**config.mk**
```make
export PLATFORM = ihp-sg13g2
export DESIGN_NAME = clk_cfg_seq
export DESIGN_NICKNAME = d
export VERILOG_FILES = /design/src/rtl/clk_cfg_seq.sv
export SDC_FILE = /design/constraint.sdc
export NUM_CORES = 1
export LEC_CHECK = 0
export BUFFER_PORTS_ARGS = -buffer_cell sg13g2_buf_2
export CAP_MARGIN = 20
export CORE_AREA = 25 25 101 104
export CTS_CLUSTER_SIZE = 7
export DETAILED_ROUTE_END_ITERATION = 8
export DIE_AREA = 0 0 126 129
export GPL_TIMING_DRIVEN = 1
export PLACE_DENSITY = 0.9
export SLEW_MARGIN = 10
export SYNTH_ARGS = -nofsm -noshare
export SYNTH_HDL_FRONTEND = slang
export SYNTH_SLANG_ARGS = --single-unit
```
**constraint.sdc**
```tcl
create_clock -name clk -period 1.9 [get_ports clk]
set_input_delay 0.095 -clock clk [delete_from_list [all_inputs] [get_ports clk]]
set_output_delay 0.095 -clock clk [all_outputs]
set_load 0.05 [all_outputs]
```
**src/rtl/clk_cfg_seq.sv**
```systemverilog
// Safe-order sequencer for the clock controller: parks on 8 MHz, brings up the PLL,
// switches selects and divider, then releases. Optional PLL tick check: PLL_LOCK_CHK_EN.
module clk_cfg_seq #(
   parameter int MUX_SETTLE_CYC = 8,
   parameter int PLL_LOCK_CYC   = 256,
   parameter int CNT_W          = 16
`ifdef PLL_LOCK_CHK_EN
   ,
   parameter int MIN_TICKS      = 4
`endif
) (
   input  logic       clk,
   input  logic       rst,
   input  logic       req,
   input  logic       cfg_pll,
   input  logic       cfg_8mhz,
   input  logic [1:0] cfg_rosc,
   input  logic [1:0] cfg_trim,
   input  logic [1:0] cfg_div,
`ifdef PLL_LOCK_CHK_EN
   input  logic       pll_tick,
`endif
   output logic       busy,
   output logic       done,
   output logic       err,
   output logic       pll_en,
   output logic [1:0] pll_trim,
   output logic       sel_pll,
   output logic       sel_8mhz,
   output logic [1:0] sel_rosc,
   output logic [1:0] clk_div
);

   typedef enum logic [2:0] {
      IDLE     = 3'd0,
      SAFE     = 3'd1,
      PLL_WAIT = 3'd2,
      SEL      = 3'd3,
      DIV      = 3'd4,
      REL      = 3'd5,
      FIN      = 3'd6
   } state_t;

   localparam logic [CNT_W-1:0] S_LD     = CNT_W'(MUX_SETTLE_CYC - 1);
   localparam logic [CNT_W-1:0] L_LD     = CNT_W'(PLL_LOCK_CYC - 1);
   localparam logic [CNT_W-1:0] CNT_ZERO = {CNT_W{1'b0}};
   localparam logic [CNT_W-1:0] CNT_ONE  = {{(CNT_W-1){1'b0}}, 1'b1};

   state_t           state_q, state_d;
   logic [CNT_W-1:0] cnt_q, cnt_d;
   logic             sh_pll_q, sh_pll_d;
   logic             sh_8mhz_q, sh_8mhz_d;
   logic [1:0]       sh_rosc_q, sh_rosc_d;
   logic [1:0]       sh_trim_q, sh_trim_d;
   logic [1:0]       sh_div_q, sh_div_d;
   logic             busy_q, busy_d;
   logic             done_q, done_d;
   logic             err_q, err_d;
   logic             pll_en_q, pll_en_d;
   logic [1:0]       pll_trim_q, pll_trim_d;
   logic             sel_pll_q, sel_pll_d;
   logic             sel_8mhz_q, sel_8mhz_d;
   logic [1:0]       sel_rosc_q, sel_rosc_d;
   logic [1:0]       clk_div_q, clk_div_d;
   logic             cnt_zero_s;
   logic             pll_needed_s;

`ifdef PLL_LOCK_CHK_EN
   localparam int TC_W = $clog2(MIN_TICKS + 1);
   localparam logic [TC_W-1:0] TC_MAX = TC_W'(MIN_TICKS);
   logic            tick_s1_q, tick_s2_q, tick_s3_q;
   logic [TC_W-1:0] tick_cnt_q, tick_cnt_d, tick_cnt_s;
   logic            tick_rise_s;

   assign tick_rise_s = tick_s2_q & ~tick_s3_q;
   assign tick_cnt_s  = (tick_rise_s && (tick_cnt_q < TC_MAX)) ? (tick_cnt_q + TC_W'(1)) : tick_cnt_q;
`endif

   assign cnt_zero_s   = (cnt_q == CNT_ZERO);
   // A PLL already running at the requested trim needs no fresh lock wait.
   assign pll_needed_s = sh_pll_q & ~(pll_en_q & (pll_trim_q == sh_trim_q));

   // Next state, wait counter, shadow capture and next output values
   always_comb begin
      state_d    = state_q;
      cnt_d      = cnt_zero_s ? CNT_ZERO : (cnt_q - CNT_ONE);
      sh_pll_d   = sh_pll_q;
      sh_8mhz_d  = sh_8mhz_q;
      sh_rosc_d  = sh_rosc_q;
      sh_trim_d  = sh_trim_q;
      sh_div_d   = sh_div_q;
      busy_d     = busy_q;
      done_d     = 1'b0;
      err_d      = err_q;
      pll_en_d   = pll_en_q;
      pll_trim_d = pll_trim_q;
      sel_pll_d  = sel_pll_q;
      sel_8mhz_d = sel_8mhz_q;
      sel_rosc_d = sel_rosc_q;
      clk_div_d  = clk_div_q;
`ifdef PLL_LOCK_CHK_EN
      tick_cnt_d = tick_cnt_q;
`endif
      case (state_q)
         IDLE: begin
            if (req) begin
               sh_pll_d  = cfg_pll;
               sh_8mhz_d = cfg_8mhz;
               sh_rosc_d = cfg_rosc;
               sh_trim_d = cfg_trim;
               sh_div_d  = cfg_div;
               busy_d    = 1'b1;
               state_d   = SAFE;
               cnt_d     = S_LD;
            end else begin
               busy_d    = 1'b0;
            end
         end
         SAFE: begin
            sel_8mhz_d = 1'b1;
            if (cnt_zero_s && pll_needed_s) begin
               state_d = PLL_WAIT;
               cnt_d   = L_LD;
`ifdef PLL_LOCK_CHK_EN
               tick_cnt_d = {TC_W{1'b0}};
`endif
            end else if (cnt_zero_s) begin
               state_d = SEL;
               cnt_d   = S_LD;
            end else begin
               state_d = SAFE;
            end
         end
         PLL_WAIT: begin
            pll_en_d   = 1'b1;
            pll_trim_d = sh_trim_q;
`ifdef PLL_LOCK_CHK_EN
            tick_cnt_d = tick_cnt_s;
            // Too few PLL ticks: drop the PLL and finish the sequence without it.
            if (cnt_zero_s && (tick_cnt_s < TC_MAX)) begin
               pll_en_d = 1'b0;
               sh_pll_d = 1'b0;
               err_d    = 1'b1;
            end else begin
               err_d    = err_q;
            end
`endif
            if (cnt_zero_s) begin
               state_d = SEL;
               cnt_d   = S_LD;
            end else begin
               state_d = PLL_WAIT;
            end
         end
         SEL: begin
            sel_pll_d  = sh_pll_q;
            sel_rosc_d = sh_rosc_q;
            if (cnt_zero_s) begin
               state_d = DIV;
               cnt_d   = S_LD;
            end else begin
               state_d = SEL;
            end
         end
         DIV: begin
            clk_div_d = sh_div_q;
            if (cnt_zero_s) begin
               state_d = REL;
               cnt_d   = S_LD;
            end else begin
               state_d = DIV;
            end
         end
         REL: begin
            sel_8mhz_d = sh_8mhz_q;
            if (cnt_zero_s) begin
               state_d = FIN;
            end else begin
               state_d = REL;
            end
         end
         FIN: begin
            if (!sh_pll_q) begin
               pll_en_d = 1'b0;
            end else begin
               pll_en_d = pll_en_q;
            end
            done_d  = 1'b1;
            busy_d  = 1'b0;
            state_d = IDLE;
         end
         default: begin
            state_d = IDLE;
            busy_d  = 1'b0;
         end
      endcase
   end

   // State, shadow and output registers with synchronous reset
   always_ff @(posedge clk) begin
      if (rst) begin
         state_q    <= IDLE;
         cnt_q      <= CNT_ZERO;
         sh_pll_q   <= 1'b0;
         sh_8mhz_q  <= 1'b1;
         sh_rosc_q  <= 2'd0;
         sh_trim_q  <= 2'd0;
         sh_div_q   <= 2'd0;
         busy_q     <= 1'b0;
         done_q     <= 1'b0;
         err_q      <= 1'b0;
         pll_en_q   <= 1'b0;
         pll_trim_q <= 2'd0;
         sel_pll_q  <= 1'b0;
         sel_8mhz_q <= 1'b1;
         sel_rosc_q <= 2'd0;
         clk_div_q  <= 2'd0;
`ifdef PLL_LOCK_CHK_EN
         tick_s1_q  <= 1'b0;
         tick_s2_q  <= 1'b0;
         tick_s3_q  <= 1'b0;
         tick_cnt_q <= {TC_W{1'b0}};
`endif
      end else begin
         state_q    <= state_d;
         cnt_q      <= cnt_d;
         sh_pll_q   <= sh_pll_d;
         sh_8mhz_q  <= sh_8mhz_d;
         sh_rosc_q  <= sh_rosc_d;
         sh_trim_q  <= sh_trim_d;
         sh_div_q   <= sh_div_d;
         busy_q     <= busy_d;
         done_q     <= done_d;
         err_q      <= err_d;
         pll_en_q   <= pll_en_d;
         pll_trim_q <= pll_trim_d;
         sel_pll_q  <= sel_pll_d;
         sel_8mhz_q <= sel_8mhz_d;
         sel_rosc_q <= sel_rosc_d;
         clk_div_q  <= clk_div_d;
`ifdef PLL_LOCK_CHK_EN
         tick_s1_q  <= pll_tick;
         tick_s2_q  <= tick_s1_q;
         tick_s3_q  <= tick_s2_q;
         tick_cnt_q <= tick_cnt_d;
`endif
      end
   end

   assign busy     = busy_q;
   assign done     = done_q;
   assign err      = err_q;
   assign pll_en   = pll_en_q;
   assign pll_trim = pll_trim_q;
   assign sel_pll  = sel_pll_q;
   assign sel_8mhz = sel_8mhz_q;
   assign sel_rosc = sel_rosc_q;
   assign clk_div  = clk_div_q;

endmodule
```
======== Yosys cells after proc, flatten, opt, wreduce, memory -nomap -nowiden ========
Index checks and enable logic that the tools add are counted.
word-level totals
  register bits after elaboration ......... 38
  logic and storage cells ................. 56
operators by class
  bitwise operators ....................... 3
  add/sub/neg operators ................... 1
  eq/ne operators ......................... 9
  muxes and demuxes ....................... 19
  reductions and logical operators ........ 9
operator list
  operator                                                              number
  16-bit two-way mux                                                    4
  16-bit case mux with 3 select lines                                   1
  3-bit case mux with 6 select lines                                    1
  16-bit logical NOT                                                    1
  16-bit by 1-bit subtractor with 16-bit output, second input constant  1
  3-bit == test, second input constant                                  3
  3-bit by 2-bit == test with 1-bit output, second input constant       2
  2-bit two-way mux                                                     3
  3-bit two-way mux                                                     2
  1-bit case mux with 2 select lines                                    3
  1-bit two-way mux                                                     5
  5-bit OR reduction                                                    1
  2-bit != test, second input constant                                  2
  2-bit AND reduction                                                   2
  2-bit nonzero test                                                    2
  3-bit by 1-bit == test with 1-bit output, second input constant       1
  3-bit logical NOT                                                     1
  3-bit OR reduction                                                    1
  1-bit AND                                                             2
  2-bit == test                                                         1
  1-bit logical AND                                                     1
  1-bit inverter                                                        1

======== Depth between registers and ports, before layout ========
Gate-level depths: netlist (run 1).
  depth after elaboration ................. 7
  mapped depth ............................ 6
  mapped depth without buffers ............ 4

======== Worst setup path before layout (run 1) ========
OpenSTA, ideal clock, no wires.
  kind .................................... reg2reg
  start point ............................. register cnt_q[0]
  end point ............................... register cnt_q[4]
  arrival time ............................ 1,055 ps
  setup time .............................. 128 ps
  buffers on the path ..................... 1
  path slack .............................. 718 ps
  stages on the path, launching flop included .. 6
  cells stage by stage .................... dfrbpq_1 > nor4_2 > and4_1 > buf_8 > nand4_1 > o21ai_1
between the ends
  word-level cells in the longest chain between the ends .. 5
RTL lines
  item                                                                                 RTL line  text
  start: declaration                                                                   50        logic [CNT_W-1:0] cnt_q, cnt_d;
  start signal: assignment                                                             226       cnt_q <= cnt_d;
  16-bit by 1-bit subtractor with 16-bit output or 16-bit logical NOT (tied branches)  86, 79
  16-bit two-way mux                                                                   86        cnt_d = cnt_zero_s ? CNT_ZERO : (cnt_q - CNT_ONE);
  16-bit two-way mux                                                                   --
  16-bit two-way mux                                                                   121       if (cnt_zero_s && pll_needed_s) begin
  16-bit case mux with 3 select lines (*)                                              104       case (state_q)
Mark *: on every way between the ends. The rest lies on a longest branch, timed or not.
A chain may end at the register's enable or synchronous reset.

======== Worst setup path in the final report (run 1) ========
  start point ............................. register cnt_q[0]
  end point ............................... register cnt_q[3]
Same word-level chain as after synthesis.

==> results.txt, run 1 <==
----------------------------------------------------
[Outcome]
  Result of the run ... finished, final reports clean

[Pwr]
  Peak supply drop ... 0.00485 V
  Power per unit of standard cell area ... 631 mW/mm^2
  Reported leakage power ... 0.126 uW

[Die]
  Initial Util ... 60.2%
  Placeable Area ... 0.00570 mm^2
  Die extent in x ... 126 um
  Row cnt ... 20
  Area of the die ... 0.0163 mm^2
  Die span in y ... 129 um
  Number of tapcells ... 0
  Top-Level Pins ... 23

[STA]
  Worst-case setup margin in the final layout ... 0.422 ns
  Worst-case headroom to the max-slew limit ... 85.4%
  Endpoints failing setup ... 0
  Final Max Slew Viols ... 0
  Maximum achievable frequency ... 676 MHz
  Number of hold violations in the final report ... 0
  Clk_skew ... 0.00503 ns
  Setup repair after global routing missed its margin ... false
  Setup TNS ... 0 ns
  Actual slew at the worst max-slew pin ... 0.365 ns
  Final worst path period share ... 77.8%
  Minimum period implied by the final worst setup slack ... 1.48 ns
  Number of max-fanout violations in the final report ... 0

[Critical path]
  Worst endpoint required time ... 1.99 ns
  CP Buf/Inv Count ... 0
  R2r setup slk ... 0.42 ns
  Worst path top cell family by delay ... simple AND/OR/NAND/NOR gates
  Category of the worst setup path capture point ... register
  Cell chain of the critical path ... nor4_2, and4_1, nand4_1, o21ai_1
  Launching point of the worst reg2reg path ... cnt_q[0]$_SDFF_PP0_
  Max Fanout on Critical Path ... 8
  Arrival time worst endpoint ... 1.57 ns
  R2R depth ... 4
  R2R Path End ... cnt_q[3]$_SDFF_PP0_
  Type of the worst setup path ... reg2reg
  Largest stage delay on the critical path ... 0.36 ns
  Worst-path cell with the longest stage delay ... sg13g2_nor4_2
  Kind of start point of the critical path ... register

[Worst hold path]
  Path type of the worst min-delay path ... in2reg
  Hold depth ... 3
  Beginning of the worst hold path ... cfg_trim[0]
  Worst Hold Path EP ... sh_trim_q[0]$_SDFFE_PP0P_

[Placement]
  Buffers added on ports ... 21
  Worst-case setup slack after placement ... 0.446 ns
  Routability cong. ... 0.480
  Final HPWL DP ... 4410 um
  Cell Count Post-Placement ... 258
  Area after DPL ... 0.00381 mm^2

[Global route]
  Initial antenna violation count ... 0
  Wire length of the first global-routing pass ... 9030 um
  GRT Residual Overflow ... 0
  Pin count of the biggest net entering global routing ... 9
  Number of global-route vias before repair ... 1563
  Total routing usage reported by global routing ... 5.14%

[Clock network]
  Number of H-tree levels ... 3
  Count of hold buffers inserted by post-cts repair ... 0
  Clock slew at reported path FFs ... 0.04 ns
  Number of buffers created by CTS ... 9
  Buffer depth of the longest clock path ... 2
  Clock network latency to the later pin of the worst-skew pair ... 0.22 ns
  Clock sink count ... 38
  Total of cells resized after clock tree synthesis ... 0
  Buffer count from post-CTS setup fixing ... 0
  CTS tree ... built
  Clk root buf ... sg13g2_buf_4

[Layout]
  Filler Cells Inserted ... 276
  Area occupied by multi-input gates ... 0.00138 mm^2
  Number of standard cells in the final layout excluding fillers ... 270
  Final Net Count ... 281
  Share of final-layout standard cells stronger than drive strength 1 ... 11.9%
  Synthesis-to-finish area growth ... 15.8%
  Antenna cell count ... 0
  Area of all placed cells without fillers ... 0.00397 mm^2
  Storage element area ... 0.00186 mm^2

[Yosys]
  Synthesized area per cell ... 16.9 um^2
  Cell count after synthesis ... 203
  Sequential-to-total area share from yosys stat ... 54.3%
  Library cell occupying the most area in the post-synthesis netlist ... sg13g2_dfrbpq_1
  Most numerous cell in the Yosys netlist ... sg13g2_dfrbpq_1
  Post-synth design cell area ... 0.00343 mm^2
  Most used flip-flop cell after synthesis ... sg13g2_dfrbpq_1
  Flip-flop and latch count after synthesis ... 38
  Most common library cells after synthesis ... 38 x sg13g2_dfrbpq_1, 35 x sg13g2_nand2_1, 24 x sg13g2_a21oi_1
  Synth area leaders ... sg13g2_dfrbpq_1 54%, sg13g2_nand2_1 7.4%, sg13g2_a21oi_1 6.4%
  Share of the synthesized area in the top cell type ... 54.3%
  Number of warnings printed during yosys synthesis ... 1
  Unique masters post-synth ... 28

[Drt]
  Total wirelength of the detailed-routed design ... 5660 um
  Metal4 WL ... 125 um
  Violation count after the first detailed-route iteration ... 76
  1st-pass router iterations ... 4
  Length of routed wiring on Metal2 ... 3160 um
  Via count ... 1552
  Number of nets with antenna violations after routing ... 0
  Post-detailed-route wirelength per cell ... 21.0 um
  Total Metal3 wirelength after detailed routing ... 2360 um
  Drt drc ... 0
  Drt via density ... 5.75

[Job]
  Max-cap violations ... 0

----------------------------------------------------
[where the power goes]
group	total (uW)	internal, uW	switching [uW]
sequential	1450	1330	118
clock	348	176	171
combinational	710	284	426
total	2500	1790	715
[how the worst max path moves through the flow]
stage,start,end,cells after the start,slack (ns)
2_1_floorplan,cnt_q[0]$_SDFF_PP0_,cnt_q[4]$_SDFF_PP0_,5,0.72
3_3_place_gp,cnt_q[0]$_SDFF_PP0_,cnt_q[7]$_SDFF_PP0_,4,0.54
3_5_place_dp,cnt_q[0]$_SDFF_PP0_,cnt_q[3]$_SDFF_PP0_,5,0.45
4_1_cts,cnt_q[0]$_SDFF_PP0_,cnt_q[3]$_SDFF_PP0_,4,0.44
5_1_grt,cnt_q[0]$_SDFF_PP0_,cnt_q[3]$_SDFF_PP0_,4,0.30
6_report,cnt_q[0]$_SDFF_PP0_,cnt_q[3]$_SDFF_PP0_,4,0.42
[worst reg2reg max path, stage delays in order (launching register included)]
cell and delay [ns]:
sg13g2_dfrbpq_1 0.24, sg13g2_nor4_2 0.36, sg13g2_and4_1 0.35, sg13g2_nand4_1 0.30, sg13g2_o21ai_1 0.10
[area by class of cell]
| cell class | count | area share (%) |
|---|---|---|
| clock buffer | 9 | 3.29 |
| inverter | 6 | 0.823 |
| multi-input combinational | 146 | 34.9 |
| clock inverter | 2 | 0.274 |
| timing repair buffer | 30 | 6.68 |
| tie | 39 | 7.13 |
| sequential | 38 | 46.9 |
[metal layers]
layer / part of all wire, % / global-route usage, %
Metal2: 56 / 14.2
Metal4: 2.2 / 0
Metal5: 0.25 / 0
Metal3: 42 / 7.28
[stage by stage]
step                total power (uW)  hold WS, ns  util [%]
global placement                2130        0.241      66.9
CTS                             2500       0.0108      69.4
detailed placement              2160        0.250      66.9
global route                    2640       0.0246      69.6
finish                          2500       0.0434      69.6
floorplan                       2050        0.201         -
[cell families (layout without fill, tap and decap cells)]
family | count (synthesis) | count (layout) | synth area share, %
flip-flops | 38 | 38 | 54.3
buffers and inverters | 17 | 47 | 4.87
AND/OR/NAND/NOR | 88 | 88 | 22.1
multiplexers | 2 | 2 | 1.06
XOR/XNOR | 10 | 10 | 4.24
other | 2 | 39 | 0.424
AO/OA/AOI/OAI | 46 | 46 | 13.0
[registers in the layout, summed over array words and instances (netlist names)]
signal     flops
sh_8mhz_q      1
sh_trim_q      2
pll_en         1
sh_pll_q       1
clk_div        2
sel_rosc       2
sel_8mhz       1
done           1
cnt_q         16
busy           1
sh_rosc_q      2
state_q        3
sh_div_q       2
pll_trim       2
sel_pll        1
[layout by cell type, fill, tap and decap left out, drive strengths merged]
cell type	Yosys	final
and4	1	1
tiehi	1	38
nor2	11	11
dlygate4sd3	0	1
nand4	5	5
buf	11	38
inv	6	8
nor4	6	6
dfrbpq	38	38
a21oi	24	24
o21ai	15	15
nand2b	3	3
or2	3	3
a221oi	2	2
nand3	10	10
a21o	4	4
and2	3	3
nor3	7	7
xor2	3	3
nor2b	3	3
nand2	35	35
a22oi	1	1
mux2	2	2
xnor2	7	7
tielo	1	1
or4	1	1
(Power assumes the default switching activity.)
==> inputs of run 2 (changes only) <==
--- a/config.mk
+++ b/config.mk
@@ -7,12 +7,12 @@
 export LEC_CHECK = 0
 export BUFFER_PORTS_ARGS = -buffer_cell sg13g2_buf_2
 export CAP_MARGIN = 20
-export CORE_AREA = 25 25 101 104
+export CORE_AREA = 25 25 104 107
 export CTS_CLUSTER_SIZE = 7
 export DETAILED_ROUTE_END_ITERATION = 8
-export DIE_AREA = 0 0 126 129
+export DIE_AREA = 0 0 129 132
 export GPL_TIMING_DRIVEN = 1
-export PLACE_DENSITY = 0.9
+export PLACE_DENSITY = 0.85
 export SLEW_MARGIN = 10
 export SYNTH_ARGS = -nofsm -noshare
 export SYNTH_HDL_FRONTEND = slang
==> constraint.sdc (replaced) <==
create_clock -name clk -period 1.4 [get_ports clk]
set_input_delay 0.07 -clock clk [delete_from_list [all_inputs] [get_ports clk]]
set_output_delay 0.07 -clock clk [all_outputs]
set_load 0.05 [all_outputs]
==> run 2 against run 1 <==
Net effect: critical path depth grew 1; sequential power up 34%; flip-flop and latch count unchanged; via count is 1.3% lower; final cell count rose by 2.6%; critical endpoint is now cnt_q[4]$_SDFF_PP0_; largest cell class unchanged.
==> results.txt, run 2 (same netlist as run 1, synthesis figures left out) <==
----------------------------------------------------
[Critical path]
  Worst endpoint required time ... 1.49 ns (-0.50 ns)
  Category of the worst setup path capture point ... register
  Arrival time worst endpoint ... 1.34 ns (-0.23 ns)
  Type of the worst setup path ... reg2reg
  Max Fanout on Critical Path ... 7 (-1)
  Kind of start point of the critical path ... register

[Layout]
  Synthesis-to-finish area growth ... 17.5%
  Largest regs ... cnt_q (16), state_q (3)
  Largest reg by FF count ... cnt_q
  Most used cells in the layout excluding fill and tap cells ... 38 x sg13g2_dfrbpq_1, 38 x sg13g2_tiehi, 35 x sg13g2_nand2_1, 24 x sg13g2_a21oi_1, 24 x sg13g2_buf_2
  Share of final-layout standard cells stronger than drive strength 1 ... 13.0% (+1.1 points)
  Antenna cell count ... 0 (unchanged)
  Filler Cells Inserted ... 331 (+20%)
  Post-route core utilization ... 64.8% (-4.8 points)
  Final Net Count ... 288 (+2.5%)
  Flip-flop count of the largest register, all copies and words added ... 16 (unchanged)

[STA]
  Final Max Slew Viols ... 0 (unchanged)
  Number of hold violations in the final report ... 0 (unchanged)
  Minimum period implied by the final worst setup slack ... 1.25 ns (-0.229 ns)
  Worst slack on hold paths ... 0.0217 ns (-0.0217 ns)
  Final worst path period share ... 89.2% (+11 points)
  Clk_skew ... 0.00415 ns (-0.000880 ns)
  Number of max-fanout violations in the final report ... 0 (unchanged)
  Setup repair after global routing missed its margin ... false
  Setup TNS ... 0 ns (unchanged)
  Worst-case headroom to the max-slew limit ... 89.4% (+4.0 points)
  Endpoints failing setup ... 0 (unchanged)
  Maximum achievable frequency ... 801 MHz (+18%)
  Actual slew at the worst max-slew pin ... 0.265 ns (-0.100 ns)

[Pwr]
  Portion of total power attributed to sequential cells ... 56.5% (-1.3 points)
  Reported leakage power ... 0.150 uW (+19%)
  Power per unit of standard cell area ... 857 mW/mm^2 (+36%)
  Net switching share of the total power ... 28.6% (+0.073 points)
  Combinational Power Share ... 29.5% (+1.1 points)
  Peak supply drop ... 0.00762 V (+57%)
  Net switching component of the power ... 988 uW (+38%)
  Clock network fraction of total power ... 14.0% (about the same)
  P_int ... 2460 uW (+38%)

[Drt]
  Metal4 WL ... 123 um (-1.6%)
  Post-detailed-route wirelength per cell ... 21.1 um (+0.52%)
  Length of routed wiring on Metal2 ... 3270 um (+3.6%)
  Total Metal3 wirelength after detailed routing ... 2440 um (+3.3%)
  Total wirelength of the detailed-routed design ... 5840 um (+3.1%)
  Drt via density ... 5.53 (-3.8%)
  Violation count after the first detailed-route iteration ... 80 (+5.3%)
  Number of nets with antenna violations after routing ... 0 (unchanged)
  Via count ... 1532 (-1.3%)
  Drt drc ... 0 (unchanged)
  1st-pass router iterations ... 4 (unchanged)

[Die]
  Row cnt ... 21 (+5.0%)
  Die span in y ... 132 um (+2.3%)
  Area of the die ... 0.0170 mm^2 (+4.8%)
  Top-Level Pins ... 23 (unchanged)
  Initial Util ... 55.2% (-5.0 points)
  Number of tapcells ... 0 (unchanged)
  Die extent in x ... 129 um (+2.4%)
  Placeable Area ... 0.00621 mm^2 (+9.0%)

[Global route]
  Initial antenna violation count ... 0 (unchanged)
  Number of global-route vias before repair ... 1548 (-0.96%)
  Wire length of the first global-routing pass ... 9480 um (+5.0%)
  Total routing usage reported by global routing ... 5.02% (-0.13 points)
  Pin count of the biggest net entering global routing ... 9 (unchanged)
  GRT Residual Overflow ... 0 (unchanged)

[Placement]
  Buffers added on ports ... 21 (unchanged)
  Routability cong. ... 0.474 (-1.2%)
  Final HPWL DP ... 4510 um (+2.3%)

[Outcome]
  Result of the run ... finished, final reports clean

[Clock network]
  Number of buffers created by CTS ... 9 (unchanged)
  Number of H-tree levels ... 3 (unchanged)
  Clock slew at reported path FFs ... 0.04 ns (about the same)
  Clock sink count ... 38 (unchanged)
  CTS tree ... built
  Clk root buf ... sg13g2_buf_4
  Buffer depth of the longest clock path ... 2 (unchanged)
  Clock network latency to the later pin of the worst-skew pair ... 0.22 ns (about the same)
  Count of hold buffers inserted by post-cts repair ... 0 (unchanged)

[Worst hold path]
  Path type of the worst min-delay path ... in2reg

[Job]
  Max-cap violations ... 0 (unchanged)

----------------------------------------------------
-- run 2: cell count changes in the layout (fill, tap and decap cells not counted), sizes merged --
cell and change:
buf +8, dlygate4sd3 -1
-- run 2: worst max-delay path: stages, from the launching register on --
cell and delay [ns]:
sg13g2_dfrbpq_1 0.24, sg13g2_nor4_2 0.24, sg13g2_and4_1 0.31, sg13g2_nand4_1 0.13
sg13g2_buf_1 0.14, sg13g2_o21ai_1 0.05
-- run 2: final cells by class --
| class | instances | area (um^2) | share of cell area (%) |
|---|---|---|---|
| clock buffer | 9 | 131 | 3.24 |
| multi-input combinational | 146 | 1400 | 34.7 |
| clock inverter | 2 | 10.9 | 0.270 |
| tie | 39 | 283 | 7.03 |
| inverter | 6 | 32.7 | 0.811 |
| sequential | 38 | 1860 | 46.2 |
| timing repair buffer | 37 | 312 | 7.75 |
-- run 2: routing by layer --
metal / part of all wire, % / GRT usage, % / vias to the layer above
Metal1: - / - / 836
Metal2: 56 / 13.0 / 668
Metal3: 42 / 7.57 / 28
Metal4: 2.1 / 0 / 0
Metal5: 0 / 0 / -
-- run 2: per-stage QoR --
stage / area (um^2) / instances / total power (uW) / worst slack [ns]
floorplan: 3700 / 240 / 2790 / 0.218
global placement: 3840 / 262 / 2860 / 0.173
detailed placement: 3840 / 262 / 2900 / 0.0875
CTS: 3980 / 273 / 3380 / 0.0710
global route: 4030 / 277 / 3660 / 0.0133
finish: 4030 / 277 / 3450 / 0.151
-- run 2: worst paths after layout --
kind / depth (start not counted) / slack (ns) / startpoint / endpoint
max reg2reg: 5 / 0.15 / cnt_q[0]$_SDFF_PP0_ / cnt_q[4]$_SDFF_PP0_
max: 5 / 0.15 / cnt_q[0]$_SDFF_PP0_ / cnt_q[4]$_SDFF_PP0_
min reg2reg: 2 / 0.30 / sh_rosc_q[1]$_SDFFE_PP0P_ / sel_rosc[1]$_SDFFE_PP0P_
min: 3 / 0.02 / cfg_pll / sh_pll_q$_SDFFE_PP0P_
-- run 2: power by group through the flow --
stage,Combinational (uW),Sequential (uW),Clock (uW)
after floorplan,825,1960,0
after global placement,910,1950,0
after detailed placement,940,1960,0
after CTS,947,1940,489
after global routing,1150,1980,535
final,1020,1950,484
-- run 2: timing repair --
item	CTS	global route
gates resized for setup	0	2
endpoints found under the setup margin	0	8
setup buffers	0	4
==> inputs of run 3 (changes only) <==
--- a/config.mk
+++ b/config.mk
@@ -13,6 +13,7 @@
 export DIE_AREA = 0 0 129 132
 export GPL_TIMING_DRIVEN = 1
 export PLACE_DENSITY = 0.85
+export SETUP_SLACK_MARGIN = 0.3
 export SLEW_MARGIN = 10
 export SYNTH_ARGS = -nofsm -noshare
 export SYNTH_HDL_FRONTEND = slang
==> run 3 against run 2 <==
Net effect: worst hold slack worse by 0.0096 ns; via count increased by 5.2%; core utilization rose by 2.5 points; count of clock-buffer cells in the layout grew 5; worst setup slack better by 0.13 ns.
==> results.txt, run 3 (same netlist as run 1, synthesis figures left out) <==
----------------------------------------------------
[Layout]
  Number of standard cells in the final layout excluding fillers ... 288 (+4.0%)
  Flip-flop count of the largest register, all copies and words added ... 16 (unchanged)
  Final Net Count ... 294 (+2.1%)
  Largest regs ... cnt_q (16), state_q (3)
  Largest reg by FF count ... cnt_q
  Share of final-layout standard cells stronger than drive strength 1 ... 18.1% (+5.1 points)
  Most used cells in the layout excluding fill and tap cells ... 38 x sg13g2_tiehi, 35 x sg13g2_nand2_1, 34 x sg13g2_dfrbpq_1, 28 x sg13g2_buf_2, 22 x sg13g2_a21oi_1
  Most common cell after layout, fill and taps aside ... sg13g2_tiehi
  Antenna cell count ... 0 (unchanged)
  Synthesis-to-finish area growth ... 22.0%

[Clock network]
  Clock sink count ... 38 (unchanged)
  Number of buffers created by CTS ... 9 (unchanged)
  CTS tree ... built
  Clk root buf ... sg13g2_buf_4
  Clock network latency to the later pin of the worst-skew pair ... 0.23 ns (about the same)
  Buffer depth of the longest clock path ... 2 (unchanged)
  Clock slew at reported path FFs ... 0.04 ns (about the same)
  Count of hold buffers inserted by post-cts repair ... 0 (unchanged)
  Number of H-tree levels ... 3 (unchanged)

[Critical path]
  Arrival time worst endpoint ... 1.22 ns (-0.12 ns)
  Kind of start point of the critical path ... register
  Launching point of the worst reg2reg path ... cnt_q[1]$_SDFF_PP0_
  R2R depth ... 6 (+1)
  Category of the worst setup path capture point ... register
  R2R Path End ... cnt_q[12]$_SDFF_PP0_
  Worst endpoint required time ... 1.51 ns (+0.02 ns)
  Type of the worst setup path ... reg2reg
  Max Fanout on Critical Path ... 5 (-2)
  R2r setup slk ... 0.29 ns (+0.13 ns)

[Die]
  Die span in y ... 132 um (unchanged)
  Die extent in x ... 129 um (unchanged)
  Row cnt ... 21 (unchanged)
  Top-Level Pins ... 23 (unchanged)
  Number of tapcells ... 0 (unchanged)
  Initial Util ... 55.2% (unchanged)
  Area of the die ... 0.0170 mm^2 (unchanged)
  Placeable Area ... 0.00621 mm^2 (unchanged)

[Pwr]
  P_int ... 2600 uW (+5.5%)
  Net switching component of the power ... 1040 uW (+4.9%)
  Power per unit of standard cell area ... 870 mW/mm^2 (+1.5%)
  Peak supply drop ... 0.0144 V (+90%)
  Clock network fraction of total power ... 14.7% (+0.7 points)
  Reported leakage power ... 0.147 uW (-1.7%)
  Portion of total power attributed to sequential cells ... 54.0% (-2.5 points)
  Net switching share of the total power ... 28.5% (-0.13 points)
  Combinational Power Share ... 31.3% (+1.8 points)

[Drt]
  1st-pass router iterations ... 4 (unchanged)
  Number of nets with antenna violations after routing ... 0 (unchanged)
  Total Metal3 wirelength after detailed routing ... 2340 um (-4.3%)
  Drt drc ... 0 (unchanged)
  Post-detailed-route wirelength per cell ... 20.4 um (-3.1%)
  Drt via density ... 5.59 (+1.1%)
  Via count ... 1611 (+5.2%)
  Length of routed wiring on Metal2 ... 3270 um (about the same)
  Highest routing layer actually used ... Metal4
  Metal4 WL ... 273 um (+120%)
  Violation count after the first detailed-route iteration ... 90 (+13%)
  Total wirelength of the detailed-routed design ... 5880 um (+0.72%)

[Placement]
  Routability cong. ... 0.477 (+0.48%)
  Buffers added on ports ... 21 (unchanged)
  Cell Count Post-Placement ... 264 (+0.76%)
  Final HPWL DP ... 4350 um (-3.6%)

[STA]
  Endpoints failing setup ... 0 (unchanged)
  Minimum period implied by the final worst setup slack ... 1.11 ns (-0.135 ns)
  Number of hold violations in the final report ... 0 (unchanged)
  Final worst path period share ... 79.6% (-9.6 points)
  Clk_skew ... 0.00838 ns (+0.00423 ns)
  Final Max Slew Viols ... 0 (unchanged)
  Actual slew at the worst max-slew pin ... 0.263 ns (-0.00208 ns)
  Maximum achievable frequency ... 897 MHz (+12%)
  Setup TNS ... 0 ns (unchanged)
  Setup repair after global routing missed its margin ... true
  Worst-case headroom to the max-slew limit ... 89.5% (about the same)
  Number of max-fanout violations in the final report ... 0 (unchanged)

[Worst hold path]
  Path type of the worst min-delay path ... in2reg
  Beginning of the worst hold path ... cfg_trim[0]
  Hold depth ... 3 (unchanged)
  Worst Hold Path EP ... sh_trim_q[0]$_SDFFE_PP0P_

[Global route]
  Number of global-route vias before repair ... 1565 (+1.1%)
  GRT Residual Overflow ... 0 (unchanged)
  Initial antenna violation count ... 0 (unchanged)
  Total routing usage reported by global routing ... 4.85% (-0.17 points)
  Pin count of the biggest net entering global routing ... 9 (unchanged)
  Wire length of the first global-routing pass ... 9090 um (-4.0%)

[Job]
  Max-cap violations ... 0 (unchanged)

[Outcome]
  Result of the run ... finished, final reports clean

----------------------------------------------------
-- run 3: changes by cell type in the layout (fill, tap and decap cells not counted), sizes merged --
cell,change
buf,+11
-- run 3: power groups by stage --
| stage | clock [uW] | combinational (uW) | sequential [uW] |
|---|---|---|---|
| after global routing | 597 | 1260 | 1980 |
| after CTS | 549 | 1060 | 1960 |
| after floorplan | 0 | 825 | 1970 |
| final | 535 | 1140 | 1960 |
| after global placement | 0 | 917 | 1960 |
| after detailed placement | 0 | 942 | 1960 |
-- run 3: final cells by class --
class | count | area, um^2
fill | 297 | 2030
sequential | 38 | 1870
multi-input combinational | 146 | 1430
timing repair buffer | 43 | 386
tie | 39 | 283
clock buffer | 14 | 167
inverter | 6 | 32.7
clock inverter | 2 | 10.9
-- run 3: repair_timing --
action	4_1_cts	5_1_grt
gates cloned	0	0
endpoints found under the setup margin	23	23
pin swaps	2	12
setup buffers	6	2
hold endpoints to repair	0	0
resized for setup	7	9
-- run 3: through the flow --
stage,utilization (%),worst slack [ns],area [um^2],hold slack (ns),power [uW]
floorplan,-,0.272,3700,0.176,2790
global placement,62.1,0.242,3860,0.240,2870
CTS,66.6,0.280,4140,0.00417,3570
global route,67.3,0.200,4180,0.00144,3840
detailed placement,62.1,0.173,3860,0.244,2900
finish,67.3,0.286,4180,0.0121,3640
-- run 3: worst max-delay path, cell delays in order, from the launching register on --
cell and delay (ns):
sg13g2_dfrbpq_2 0.20, sg13g2_nor4_2 0.23, sg13g2_buf_2 0.15, sg13g2_nand4_1 0.14, sg13g2_buf_2 0.13, sg13g2_xor2_1 0.09, sg13g2_nor2_1 0.05
-- run 3: how the worst max path moves through the flow --
stage                              from                 endpoint  slack (ns)
floorplan           cnt_q[1]$_SDFF_PP0_      cnt_q[4]$_SDFF_PP0_        0.27
global placement    cnt_q[4]$_SDFF_PP0_  state_q[0]$_SDFFE_PP0P_        0.24
detailed placement  cnt_q[4]$_SDFF_PP0_  state_q[0]$_SDFFE_PP0P_        0.17
CTS                 cnt_q[0]$_SDFF_PP0_  state_q[0]$_SDFFE_PP0P_        0.28
global route        cnt_q[3]$_SDFF_PP0_     cnt_q[12]$_SDFF_PP0_        0.20
finish              cnt_q[1]$_SDFF_PP0_     cnt_q[12]$_SDFF_PP0_        0.29
-- run 3: routing by layer --
| metal | track usage, % | vias up |
|---|---|---|
| Metal2 | 12.7 | 696 |
| Metal3 | 7.25 | 58 |
| Metal4 | 0 | 0 |
| Metal5 | 0 | - |
| Metal1 | - | 857 |
